==> src/rtl/fir_deconv.sv <==
// fir_deconv: inverse of the 3-tap FIR y[n] = C0*x[n] + C1*x[n-1] + C2*x[n-2].
// Recovers x[n] = C0*(y[n] - C1*x[n-1] - C2*x[n-2]) with a single
// time-multiplexed multiply-accumulate. Each sample takes 4 cycles:
// IDLE (load), MAC1, MAC2, NORM (negate and saturate, emit).
//
// Ports:
//   clk       rising-edge clock
//   rst       synchronous active-high reset (dominates everything)
//   clear     synchronous: zero the history and err_sat, abort work in flight
//   in_data   signed filtered sample y[n] (IN_W bits)
//   in_valid  in_data is valid
//   in_ready  block can accept a sample this cycle
//   out_data  signed recovered sample x[n] (OUT_W bits), held between results
//   out_valid one-cycle pulse per accepted sample
//   err_sat   sticky: some result had to be saturated
module fir_deconv #(
  parameter int IN_W   = 18,
  parameter int OUT_W  = 8,
  parameter int COEF_W = 8,
  parameter int C0     = -1,
  parameter int C1     = 2,
  parameter int C2     = 3
) (
  input  logic                     clk,
  input  logic                     rst,
  input  logic                     clear,
  input  logic signed [IN_W-1:0]   in_data,
  input  logic                     in_valid,
  output logic                     in_ready,
  output logic signed [OUT_W-1:0]  out_data,
  output logic                     out_valid,
  output logic                     err_sat
);

  // Wide enough that y - C1*h1 - C2*h2 can never wrap.
  localparam int ACC_W  = IN_W + COEF_W + OUT_W + 2;
  localparam int PROD_W = COEF_W + OUT_W;

  localparam logic signed [COEF_W-1:0] C1_S = COEF_W'(C1);
  localparam logic signed [COEF_W-1:0] C2_S = COEF_W'(C2);

  // Exact integer recovery needs C0 to be its own inverse.
  generate
    if (C0 != 1 && C0 != -1) begin : g_c0_check
      $error("fir_deconv: C0 must be +1 or -1");
    end
  endgenerate

  typedef enum logic [1:0] {IDLE, MAC1, MAC2, NORM} state_t;

  state_t                     state_reg, state_next;
  logic signed [ACC_W-1:0]    acc_reg;
  logic signed [OUT_W-1:0]    h1_reg, h2_reg;
  logic signed [OUT_W-1:0]    out_data_reg;
  logic                       out_valid_reg;
  logic                       err_sat_reg;

  logic                       take;
  logic signed [COEF_W-1:0]   coef_sel;
  logic signed [OUT_W-1:0]    hist_sel;
  logic signed [PROD_W-1:0]   prod;
  logic signed [ACC_W-1:0]    mac_res;
  logic signed [ACC_W-1:0]    norm_r;
  logic signed [OUT_W-1:0]    norm_s;
  logic                       norm_sat;
  logic [ACC_W-OUT_W:0]       norm_top;

  assign in_ready = (state_reg == IDLE) & ~clear & ~rst;
  assign take     = in_valid & in_ready;

  // Shared multiplier: tap 1 in MAC1, tap 2 otherwise.
  assign coef_sel = (state_reg == MAC1) ? C1_S : C2_S;
  assign hist_sel = (state_reg == MAC1) ? h1_reg : h2_reg;
  assign prod     = PROD_W'(coef_sel) * PROD_W'(hist_sel);
  assign mac_res  = acc_reg - ACC_W'(prod);

  // Multiply by C0 (+/-1), then clamp. r fits in OUT_W bits exactly when all
  // bits from the OUT_W-1 position upward are copies of the sign.
  assign norm_r   = (C0 == 1) ? acc_reg : -acc_reg;
  assign norm_top = norm_r[ACC_W-1:OUT_W-1];

  always_comb begin
    norm_sat = 1'b0;
    norm_s   = norm_r[OUT_W-1:0];
    if (!((norm_top == '0) || (norm_top == '1))) begin
      norm_sat = 1'b1;
      norm_s   = norm_r[ACC_W-1] ? {1'b1, {(OUT_W-1){1'b0}}}
                                 : {1'b0, {(OUT_W-1){1'b1}}};
    end
  end

  always_comb begin
    state_next = state_reg;
    case (state_reg)
      IDLE:    if (take) state_next = MAC1;
      MAC1:    state_next = MAC2;
      MAC2:    state_next = NORM;
      NORM:    state_next = IDLE;
      default: state_next = IDLE;
    endcase
    if (clear) state_next = IDLE;
  end

  always_ff @(posedge clk) begin
    if (rst) begin
      state_reg     <= IDLE;
      acc_reg       <= '0;
      h1_reg        <= '0;
      h2_reg        <= '0;
      out_data_reg  <= '0;
      out_valid_reg <= 1'b0;
      err_sat_reg   <= 1'b0;
    end else if (clear) begin
      // out_data deliberately keeps the last emitted value.
      state_reg     <= IDLE;
      acc_reg       <= '0;
      h1_reg        <= '0;
      h2_reg        <= '0;
      out_valid_reg <= 1'b0;
      err_sat_reg   <= 1'b0;
    end else begin
      state_reg     <= state_next;
      out_valid_reg <= 1'b0;
      case (state_reg)
        IDLE: if (take) acc_reg <= ACC_W'(in_data);
        MAC1: acc_reg <= mac_res;
        MAC2: acc_reg <= mac_res;
        NORM: begin
          out_data_reg  <= norm_s;
          out_valid_reg <= 1'b1;
          // History holds the emitted (saturated) value.
          h2_reg        <= h1_reg;
          h1_reg        <= norm_s;
          err_sat_reg   <= err_sat_reg | norm_sat;
        end
        default: ;
      endcase
    end
  end

  assign out_data  = out_data_reg;
  assign out_valid = out_valid_reg;
  assign err_sat   = err_sat_reg;

endmodule

==> config.mk <==
export PLATFORM = ihp-sg13g2
export DESIGN_NAME = fir_deconv
export DESIGN_NICKNAME = d
export VERILOG_FILES = /design/src/rtl/fir_deconv.sv
export SDC_FILE = /design/constraint.sdc
export NUM_CORES = 1
export LEC_CHECK = 0
export BUFFER_PORTS_ARGS = -buffer_cell sg13g2_buf_2
export CAP_MARGIN = 25
export CORE_ASPECT_RATIO = 0.9
export CORE_MARGIN = 22
export CORE_UTILIZATION = 35
export CTS_BUF_LIST = sg13g2_buf_8 sg13g2_buf_16
export DETAILED_ROUTE_END_ITERATION = 10
export GPL_ROUTABILITY_DRIVEN = 0
export PLACE_DENSITY = 0.59
export REMOVE_ABC_BUFFERS = 1
export SLEW_MARGIN = 25
export SYNTH_ARGS = -nofsm -noshare
export SYNTH_HDL_FRONTEND = slang
export SYNTH_SLANG_ARGS = --single-unit
==> constraint.sdc <==
create_clock -name clk -period 2.5 [get_ports clk]
set_input_delay 0.25 -clock clk [delete_from_list [all_inputs] [get_ports clk]]
set_output_delay 0.25 -clock clk [all_outputs]
set_load 0.1 [all_outputs]
# --- Word level (Yosys, flattened, before mapping) ---
# Cells that the tools add are included.
word_totals:
  regBits: 64
classes:
  n_addsub: 2
  mul: 1
  n_eq_ne: 5
  n_mux: 10
  n_bitwise: 6
  n_reduce_logical: 8
ops:
  columns: ["operator", "count"]
  rows:
  - ["36-bit one-hot mux with 2 select lines", 1]
  - ["36-bit two-way mux", 1]
  - ["36-bit negation", 1]
  - ["36-bit by 11-bit subtractor with 36-bit output", 1]
  - ["29-bit == test (second input constant)", 1]
  - ["29-bit zero test", 1]
  - ["8-bit two-way mux", 3]
  - ["3-bit by 8-bit multiplier with 11-bit output", 1]
  - ["2-bit one-hot mux with 4 select lines", 1]
  - ["2-bit == test (second input constant)", 2]
  - ["2-bit AND reduction", 2]
  - ["2-bit OR reduction", 2]
  - ["1-bit AND", 3]
  - ["1-bit two-way mux", 3]
  - ["2-bit by 1-bit == test with 1-bit output (second input constant)", 1]
  - ["2-bit zero test", 1]
  - ["2-bit two-way mux", 1]
  - ["2-bit != test (second input constant)", 1]
  - ["1-bit inverter", 2]
  - ["2-bit nonzero test", 1]
  - ["1-bit logical OR", 1]
  - ["1-bit bitwise OR", 1]

# --- Depth between registers and ports, before layout ---
# Gate-level depths: netlist (run 1).
logic_depth:
  word_depth: 6
  depth_mapped: 16

# --- Worst setup path after synthesis (run 1) ---
# Ideal clock, no wire load.
synth_timing:
  path_kind: "reg-to-reg"
  startpoint: "reg state_reg[1]"
  endpoint: "reg acc_reg[35]"
  setup_time_ns: 0.125
  arrival_ns: 1.908
  required_time_ns: 2.375
  path_slack_ns: 0.467
  path_stages_with_launch: 15
  period_less_slack_ns: 2.033
  path_cell_list: "dfrbpq_1 > buf_16 > nand2b_2 > buf_8 > mux2_1 > buf_4 > a21oi_1 > o21ai_1 > nor2b_2 > and2_1 > nand4_1 > a21oi_2 > mux2_2 > a221oi_1 > o21ai_1"
synth_between:
  elab_chain_len: 6
synth_rtl:
  columns: ["item", "line_no", "text"]
  rows:
  - ["from (decl)", "51", "state_t state_reg, state_next;"]
  - ["from (signal assigned)", "122", "state_reg <= state_next;"]
  - ["parallel branches: the longest is 6 deep, another holds 36-bit by 11-bit subtractor with 36-bit output", null, null]
  - ["to (signal assigned)", "125", "IDLE: if (take) acc_reg <= ACC_W'(in_data);"]
  - ["to (signal assigned)", "126", "MAC1: acc_reg <= mac_res;"]
  - ["to (signal assigned)", "127", "MAC2: acc_reg <= mac_res;"]
  - ["to (decl)", "52", "logic signed [ACC_W-1:0] acc_reg;"]
# Parallel ways; which one is timed is not known.
# A chain may end at the register's enable or synchronous reset.

# --- Final worst setup path (run 1) ---
layout_timing:
  startpoint: "reg state_reg[0]"
  endpoint: "reg acc_reg[34]"
# The elaborated chain is that of the path after synthesis.

==> flow_summary_export.csv, run 1 <==
group,metric,value,unit
cells_and_area,final_core_util,0.399,
floorplanning,rows,45,
cells_and_area,n_antenna_cell,0,
critical_path,end_kind,"register",
floorplanning,start_util,0.360,
flow_run,maxCapViolCount,0,
clocking,clkSlewWorstSetupHoldPaths,0.03,ns
sta,max_freq,429,MHz
power_and_ir_drop,ir_drop,0.0130,V
routing,antenna_left,0,
floorplanning,fp.coreArea,32900,sq um
sta,drv_fanout,1,
clocking,clock_latency,0.30,ns
routing,dr_total_vias,6518,
synth,ys_seq_elements,64,
global_route,grt_first_pass_wirelength,42800,microns
synth,yosysUniqueCellTypes,39,
critical_path,critPathLaunchType,"register",
synth,synth_warnings,1,
critical_path,crit_arrival,2.51,ns
power_and_ir_drop,p_leak,1280,nW
clocking,htree_num_levels,4,
routing,avgViaCountPerCell,6.23,
sta,finalClockSkew,0.00356,ns
clocking,cts_tree,"done",
routing,totalWireLength,26800,microns
cells_and_area,largest_reg_flops,36,
cells_and_area,fillers,2153,
global_route,antenna_found_initial,0,
clocking,numCtsBuffers,17,
sta,holdWs,0.115,ns
power_and_ir_drop,powerDensity,257,nW/um^2
synth,ys_seq_area_frac,0.265,
synth,synth_area,11800,sq um
sta,maxSlewHeadroom,0.838,
sta,drv_slew,0,
floorplanning,die_x,238,microns
worst_hold_path,hold_depth,2,
sta,worst-slew-pin-transition,0.406,ns
cells_and_area,area_growth,10.9,%
synth,synth_cells,933,
global_route,grt_pass1_vias,6587,
critical_path,crit_type,"register to register",
routing,drc,0,
sta,min_period,2.33,ns
routing,drt-initial-drc-count,272,
routing,wl_per_cell,25.6,microns
critical_path,rr_worst_depth,14,
clocking,cts-root-buf,"buf_8",
synth,postSynthAreaPerCell,12.7,sq um
critical_path,worstPathRequired,2.68,ns
worst_hold_path,hold_class,"input pin to register",
floorplanning,tap_cells,0,
run_status,outcome,"finished, violations left",
global_route,grt_max_degree,17,
cells_and_area,nets,1071,
placed_design,dp_hpwl,21600,microns
power_and_ir_drop,power,3.38,mW
clocking,clock_tree.buffer_depth,2,
sta,setup_violations,0,
global_route,grt.total_usage,0.0698,
sta,setup-tns-final,0,ns
clocking,cts-resized-gates,0,
floorplanning,die_y,218,microns
run_status,violations,"max-fanout violations",
floorplanning,dieArea,52000,sq um
global_route,overflow,0,
clocking,clock_sinks,64,
cells_and_area,drive_above_1_share,0.0840,
floorplanning,ios,33,
sta,hold_violations,0,
placed_design,port_buffers,32,
routing,first_pass_iters,4,
sta,final.period_utilization,0.933,
critical_path,crit_path_max_fanout,8,
-- cells by family (layout without fill, tap and decap cells) --
logic type | after synthesis | after routing | synth area share
compound gates | 217 | 217 | 0.188
xor+xnor | 43 | 43 | 0.0527
mux | 34 | 34 | 0.0523
simple gates | 439 | 439 | 0.344
buf+inv | 135 | 186 | 0.0982
other cells | 1 | 64 | 0.000613
flops | 64 | 64 | 0.265
-- routing by layer --
metal	part of all wire	vias to the layer above	routed length, microns	GRT usage
Metal1	-	3440	-	-
Metal2	0.46	2950	12400	0.156
Metal3	0.51	128	13600	0.126
Metal4	0.030	0	804	0.000168
Metal5	0	-	0	0
-- stage by stage --
step | setup slack [ns] | instance area [sq um] | instances
global route | -0.00365 | 13100 | 1047
CTS | 0.0520 | 13100 | 1040
floorplan | -0.0465 | 11300 | 894
detailed placement | 0.0703 | 12300 | 1023
finish | 0.168 | 13100 | 1047
global placement | 0.0993 | 12300 | 1023
-- timing repair --
action,4_1_cts,5_1_grt
hold buffers,0,0
setup endpoints to repair,0,21
setup buffers,0,7
-- cell usage in the layout, fill, tap and decap left out, drive strengths merged, types with 20 or more instances in the layout --
cell type / instances
a21oi: 95
a22oi: 22
and2: 33
buf: 153
dfrbpq: 64
inv: 33
mux2: 34
nand2: 88
nand2b: 24
nand3: 51
nand3b: 20
nand4: 26
nor2: 74
nor2b: 28
nor3: 37
o21ai: 65
tiehi: 64
xnor2: 30
-- layout make-up --
class,count,area [sq um],area share
Multi-Input combinational cell,733,7530,0.574
Timing Repair Buffer,136,1070,0.0814
Tie cell,64,464,0.0354
Sequential cell,64,3140,0.239
Inverter,33,180,0.0137
Clock buffer,17,749,0.0571
-- worst max-delay path: stages, from the launching register on --
cell and delay, ns:
dfrbpq_1 0.26, nor2b_2 0.17, buf_1 0.13, buf_1 0.17
nand2_1 0.08, o21ai_1 0.12, a21oi_1 0.13, xnor2_1 0.14
a22oi_1 0.20, a21o_1 0.18, o21ai_1 0.06, buf_2 0.11
a221oi_1 0.20, mux2_1 0.20, nor2_1 0.05
-- report_power, final --
part | internal, mW | switching, mW
registers | 1.42 | 0.0266
clock network | 0.956 | 0.395
logic | 0.237 | 0.342
total | 2.62 | 0.764
-- synthesized netlist by cell type --
master	count	share of area
nor3_1	34	0.026
a21oi_1	85	0.065
nor2_2	1	0.00092
or3_1	8	0.0086
nand2_1	85	0.052
or4_1	4	0.0049
tiehi	1	0.00061
nand4_1	26	0.024
a21o_1	18	0.019
buf_16	1	0.0038
nor2b_2	5	0.0054
a22oi_1	22	0.020
xor2_1	13	0.016
nand3b_1	20	0.021
mux2_1	33	0.051
nand2b_2	1	0.0012
a21oi_2	10	0.012
xnor2_1	30	0.037
nor4_1	7	0.0064
and2_1	33	0.025
inv_1	33	0.015
nor2_1	73	0.045
buf_4	11	0.013
o21ai_1	65	0.050
nor3_2	3	0.0041
buf_8	6	0.012
or2_1	17	0.013
nand2_2	3	0.0028
nor2b_1	23	0.018
mux2_2	1	0.0017
a221oi_1	17	0.021
and3_1	10	0.011
nand2b_1	23	0.018
and4_1	7	0.0086
buf_1	69	0.042
nor4_2	5	0.0092
buf_2	15	0.011
nand3_1	51	0.039
dfrbpq_1	64	0.26
-- worst paths after layout --
kind,start,to,slack (ns)
hold reg to reg,h1_reg[2],h1_reg[2],0.31
hold / removal,rst,out_data[6],0.12
setup / recovery,state_reg[0],acc_reg[34],0.17
setup reg to reg,state_reg[0],acc_reg[34],0.17
No activity file was read; power rests on OpenSTA's default activity.
==> run 2: changes to the inputs <==
- ABC_AREA: not set -> 1
- PLACE_DENSITY: 0.59 -> 0.6
- SKIP_LAST_GASP: not set -> 1
==> flow_summary_export.csv, run 2 <==
group,metric,value,unit
floorplanning,fp.coreArea,27300,sq um
synth,synth_cells,824,
power_and_ir_drop,ir_drop,0.00599,V
cells_and_area,nets,1146,
critical_path,rr_worst_depth,34,
power_and_ir_drop,p_leak,959,nW
worst_hold_path,hold_end,"state_reg[0]",
clocking,cts-root-buf,"buf_8",
synth,synth_warnings,1,
cells_and_area,layout_common_cells,"buf_1 (206), inv_1 (105), a21oi_1 (100)",
critical_path,worstPathRequired,2.66,ns
routing,wl_metal3,11100,microns
clocking,cts_tree,"done",
floorplanning,tap_cells,0,
cells_and_area,fillers,1739,
floorplanning,dieArea,44700,sq um
synth,synth_common_cells,"inv_1 (105), nand2_1 (105), a21oi_1 (104)",
critical_path,worst_path_largest_cell_delay,0.19,ns
synth,ys_seq_elements,64,
synth,synth_area_leaders,"dfrbpq_1 (32%), a21oi_1 (9.6%), nand2_1 (7.8%)",
clocking,htree_num_levels,4,
global_route,grt_max_degree,17,
floorplanning,rows,41,
placed_design,dp_hpwl,17800,microns
clocking,clock_sinks,64,
critical_path,worstReg2RegStart,"state_reg[1]",
cells_and_area,mostFrequentLayoutCell,"buf_1",
power_and_ir_drop,powerDensity,256,nW/um^2
sta,min_period,2.71,ns
clocking,clock_latency,0.30,ns
critical_path,crit_path_max_fanout,6,
cells_and_area,final_core_util,0.469,
sta,drv_fanout,1,
routing,wl_metal4,400,microns
floorplanning,die_x,221,microns
clocking,clkSlewWorstSetupHoldPaths,0.03,ns
sta,rsz0062_at_grt,"true",
synth,synth_top_area_frac,0.319,
cells_and_area,n_antenna_cell,0,
sta,hold_violations,0,
routing,first_pass_iters,4,
global_route,overflow,0,
routing,drt-initial-drc-count,202,
run_status,outcome,"finished, violations left",
sta,drv_slew,0,
global_route,grt_first_pass_wirelength,35900,microns
run_status,violations,"max-fanout violations, negative setup slack",
synth,synth_area,9820,sq um
routing,dr_total_vias,6091,
routing,wl_metal2,11000,microns
sta,final.period_utilization,1.08,
critical_path,crit_arrival,2.87,ns
critical_path,r2r-end,"acc_reg[31]",
routing,totalWireLength,22500,microns
critical_path,end_kind,"register",
worst_hold_path,min-delay-start,"in_valid",
flow_run,maxCapViolCount,0,
routing,antenna_left,0,
sta,finalWorstSetupSlack,-0.209,ns
worst_hold_path,hold_depth,3,
sta,max_freq,369,MHz
worst_hold_path,hold_class,"input pin to register",
global_route,antenna_found_initial,0,
routing,wl_per_cell,20.0,microns
floorplanning,ios,33,
synth,ys.flop_type,"dfrbpq_1",
critical_path,cpMostUsedCell,"nand2_2",
clocking,clock_tree.buffer_depth,2,
synth,ys_seq_area_frac,0.319,
global_route,grt.total_usage,0.0677,
placed_design,port_buffers,32,
clocking,numCtsBuffers,17,
floorplanning,die_y,203,microns
routing,avgViaCountPerCell,5.43,
critical_path,slowest_stage,"dfrbpq_2",
synth,yosys.area.top_type,"dfrbpq_1",
synth,postSynthAreaPerCell,11.9,sq um
sta,worst-slew-pin-transition,0.373,ns
cells_and_area,area_growth,30.3,%
sta,setup_violations,16,
global_route,grt_pass1_vias,6215,
cells_and_area,drive_above_1_share,0.129,
sta,finalClockSkew,0.0159,ns
routing,drc,0,
critical_path,crit_type,"register to register",
sta,maxSlewHeadroom,0.851,
power_and_ir_drop,power,3.28,mW
critical_path,critPathLaunchType,"register",
synth,yosysUniqueCellTypes,33,
critical_path,rrSetupSlack,-0.21,ns
floorplanning,start_util,0.360,
cells_and_area,largest_reg_flops,36,
-- run 2: changes by cell type in the layout (fill, tap and decap cells not counted), sizes merged, moves of 20 or more --
cell   before  now
buf       153  265
inv        33  107
nand2      88  155
mux2       34    0
nor3       37   11
and2       33    8
nand4      26    6
-- run 2: worst max path at each step --
stage / from / end / slack [ns] / depth (start not counted)
2_1_floorplan: state_reg[1] / acc_reg[17] / -0.46 / 7
3_3_place_gp: state_reg[1] / acc_reg[31] / -0.05 / 34
3_5_place_dp: state_reg[1] / acc_reg[31] / -0.14 / 37
4_1_cts: state_reg[1] / acc_reg[34] / -0.13 / 33
5_1_grt: state_reg[1] / acc_reg[31] / -0.49 / 38
6_report: state_reg[1] / acc_reg[31] / -0.21 / 34
-- run 2: logic make-up (layout without fill, tap and decap cells) --
family                 count (synthesis)  after routing  synth area share
buffers and inverters                137            372            0.0847
flip-flops                            64             64             0.319
AO/OA/AOI/OAI                        230            230             0.230
other                                  1             64          0.000739
XOR/XNOR                              35             35            0.0518
AND/OR/NAND/NOR                      357            357             0.314
-- run 2: area by class of cell --
cell class	instances	area [sq um]	share of cell area
multi-input combinational	622	5940	0.464
sequential	64	3140	0.245
tie	64	464	0.0363
clock buffer	17	749	0.0586
timing repair buffer	248	1910	0.149
inverter	107	593	0.0464
-- run 2: worst max-delay path: cells and delay by family, from the launching register on --
family	cells	cell delay, ns
buf+inv	2	0.14
simple gates	27	1.59
compound gates	3	0.39
xor+xnor	2	0.27
flops	1	0.19
-- run 2: power breakdown --
part	internal [mW]	switching [mW]	total, mW
clock	0.956	0.382	1.34
sequential	1.41	0.0149	1.42
combinational	0.208	0.308	0.516
-- run 2: stage by stage --
| stage | area [sq um] | setup WS [ns] | setup TNS, ns | hold slack [ns] | instances |
|---|---|---|---|---|---|
| global placement | 11600 | -0.0462 | -0.280 | 0.289 | 1065 |
| detailed placement | 11600 | -0.142 | -1.32 | 0.290 | 1065 |
| floorplan | 10000 | -0.462 | -8.59 | 0.275 | 857 |
| CTS | 12600 | -0.134 | -1.45 | 0.171 | 1104 |
| finish | 12800 | -0.209 | -2.50 | 0.185 | 1122 |
| global route | 12800 | -0.490 | -7.39 | 0.159 | 1122 |
-- run 2: repair_timing --
action                                  in CTS  in global routing
setup buffers                               22                 22
hold buffers                                 0                  0
resized for setup                            4                 24
pin swaps                                   10                 28
endpoints found under the setup margin      13                 38
-- run 2: layer usage --
metal   up-vias  part of all wire  track usage
Metal3       66              0.49        0.125
Metal1     3313                 -            -
Metal4        0             0.018     0.000293
Metal5        -                 0            0
Metal2     2712              0.49        0.147
==> run 3: changes to the inputs <==
- CORE_UTILIZATION: 35 -> 55
- PLACE_DENSITY: 0.6 -> 0.83
==> flow_summary_export.csv, run 3 (synthesis gave the netlist of run 2 again) <==
group,metric,value,unit
critical_path,critPathBufInv,3,
critical_path,critPathLaunchType,"register",
clocking,clock_latency,0.30,ns
power_and_ir_drop,powerDensity,258,nW/um^2
critical_path,crit_path_max_fanout,4,
clocking,cts_hold_buf,0,
power_and_ir_drop,pwr-share-seq,0.432,
power_and_ir_drop,p_leak,385,nW
sta,finalWorstSetupSlack,-0.354,ns
clocking,clock_sinks,64,
floorplanning,rows,33,
routing,wl_metal2,11700,microns
routing,totalWireLength,24500,microns
clocking,cts_tree,"done",
power_and_ir_drop,ir_drop,0.00759,V
routing,first_pass_iters,4,
critical_path,worstPathRequired,2.66,ns
cells_and_area,area_growth,29.9,%
clocking,htree_num_levels,4,
sta,finalClockSkew,0.0177,ns
sta,min_period,2.85,ns
power_and_ir_drop,switchingPower,0.718,mW
floorplanning,dieArea,31600,sq um
sta,holdWs,0.209,ns
critical_path,slowest_stage,"dfrbpq_2",
critical_path,cpMostUsedCell,"nand2_2",
clocking,clkSlewWorstSetupHoldPaths,0.03,ns
placed_design,dp_hpwl,16300,microns
routing,wl_metal3,10500,microns
cells_and_area,largest_reg_flops,36,
global_route,overflow,0,
sta,drv_slew,0,
sta,drv_fanout,1,
cells_and_area,n_antenna_cell,0,
routing,wl_per_cell,22.1,microns
cells_and_area,mostFrequentLayoutCell,"buf_1",
sta,worst-slew-pin-transition,0.450,ns
routing,highest_layer,"Metal4",
floorplanning,ios,33,
cells_and_area,nets,1132,
sta,hold_violations,0,
power_and_ir_drop,internal-power,2.58,mW
placed_design,port_buffers,32,
critical_path,crit_type,"register to register",
routing,drc,0,
critical_path,cp_top_family,"simple AND/OR/NAND/NOR gates",
global_route,grt_pass1_vias,6498,
routing,wl_metal4,2260,microns
global_route,antenna_found_initial,0,
floorplanning,start_util,0.560,
global_route,grt_first_pass_wirelength,39200,microns
critical_path,worst_path_largest_cell_delay,0.20,ns
critical_path,end_kind,"register",
clocking,numCtsBuffers,17,
floorplanning,die_x,185,microns
flow_run,maxCapViolCount,0,
power_and_ir_drop,clock_power_share,0.406,
power_and_ir_drop,p_sw_frac,0.218,
run_status,violations,"max-fanout violations, negative setup slack",
critical_path,crit_arrival,3.02,ns
cells_and_area,drive_above_1_share,0.137,
worst_hold_path,hold_class,"input pin to register",
routing,antenna_left,0,
run_status,outcome,"finished, violations left",
floorplanning,tap_cells,0,
cells_and_area,layout_common_cells,"buf_1 (183), inv_1 (105), nand2_1 (98)",
global_route,grt_max_degree,17,
sta,max_freq,350,MHz
floorplanning,fp.coreArea,17500,sq um
sta,maxSlewHeadroom,0.821,
cells_and_area,final_core_util,0.727,
global_route,grt.total_usage,0.106,
clocking,cts-root-buf,"buf_8",
floorplanning,die_y,171,microns
sta,rsz0062_at_grt,"true",
routing,avgViaCountPerCell,6.09,
routing,dr_total_vias,6747,
routing,drt-initial-drc-count,448,
sta,final.period_utilization,1.14,
sta,setup_violations,21,
critical_path,rrSetupSlack,-0.35,ns
power_and_ir_drop,combPwrFrac,0.162,
clocking,clock_tree.buffer_depth,2,
==> run 3: power by group through the flow <==
stage | sequential [mW] | combinational, mW | clock, mW
3_5_place_dp | 1.43 | 0.451 | 0
2_1_floorplan | 1.43 | 0.298 | 0
3_3_place_gp | 1.43 | 0.441 | 0
4_1_cts | 1.42 | 0.506 | 1.35
5_1_grt | 1.42 | 0.593 | 1.39
6_report | 1.42 | 0.534 | 1.34
==> run 3: per-stage QoR <==
step	TNS [ns]	std cells	worst slack, ns	power [mW]	instance area [sq um]
after detailed placement	-1.46	1014	-0.183	1.89	11300
after floorplan	-8.59	857	-0.462	1.73	10000
after global routing	-12.19	1108	-0.585	3.41	12800
after global placement	-0.383	1014	-0.0864	1.87	11300
after CTS	-3.05	1119	-0.214	3.27	12700
final	-5.51	1108	-0.354	3.29	12800
==> run 3: worst min-delay path: stages <==
cell,delay [ns]
buf_2,0.06
a21oi_1,0.10
nor3_1,0.05
==> run 3: final timing paths <==
kind	from	to	depth (start not counted)
worst max-delay path	state_reg[1]	acc_reg[35]	37
worst min-delay path	in_valid	state_reg[0]	3
worst max register to register	state_reg[1]	acc_reg[35]	37
worst min register to register	err_sat	err_sat	2
==> run 3: metal layers <==
layer / up-vias / track usage
Metal5: - / 0
Metal4: 0 / 0.0109
Metal3: 390 / 0.162
Metal2: 3060 / 0.266
Metal1: 3297 / -
==> run 3: cell type report <==
| cell class | instances | area, sq um |
|---|---|---|
| sequential | 64 | 3140 |
| inverter | 107 | 593 |
| tie | 64 | 464 |
| multi-input combinational | 622 | 5930 |
| fill | 820 | 4790 |
| clock buffer | 17 | 749 |
| timing repair buffer | 234 | 1870 |
==> run 3: what timing repair did <==
item,4_1_cts,5_1_grt
setup buffers,90,25
setup endpoints to repair,29,44
pin swaps,17,34
gates resized for setup,13,24
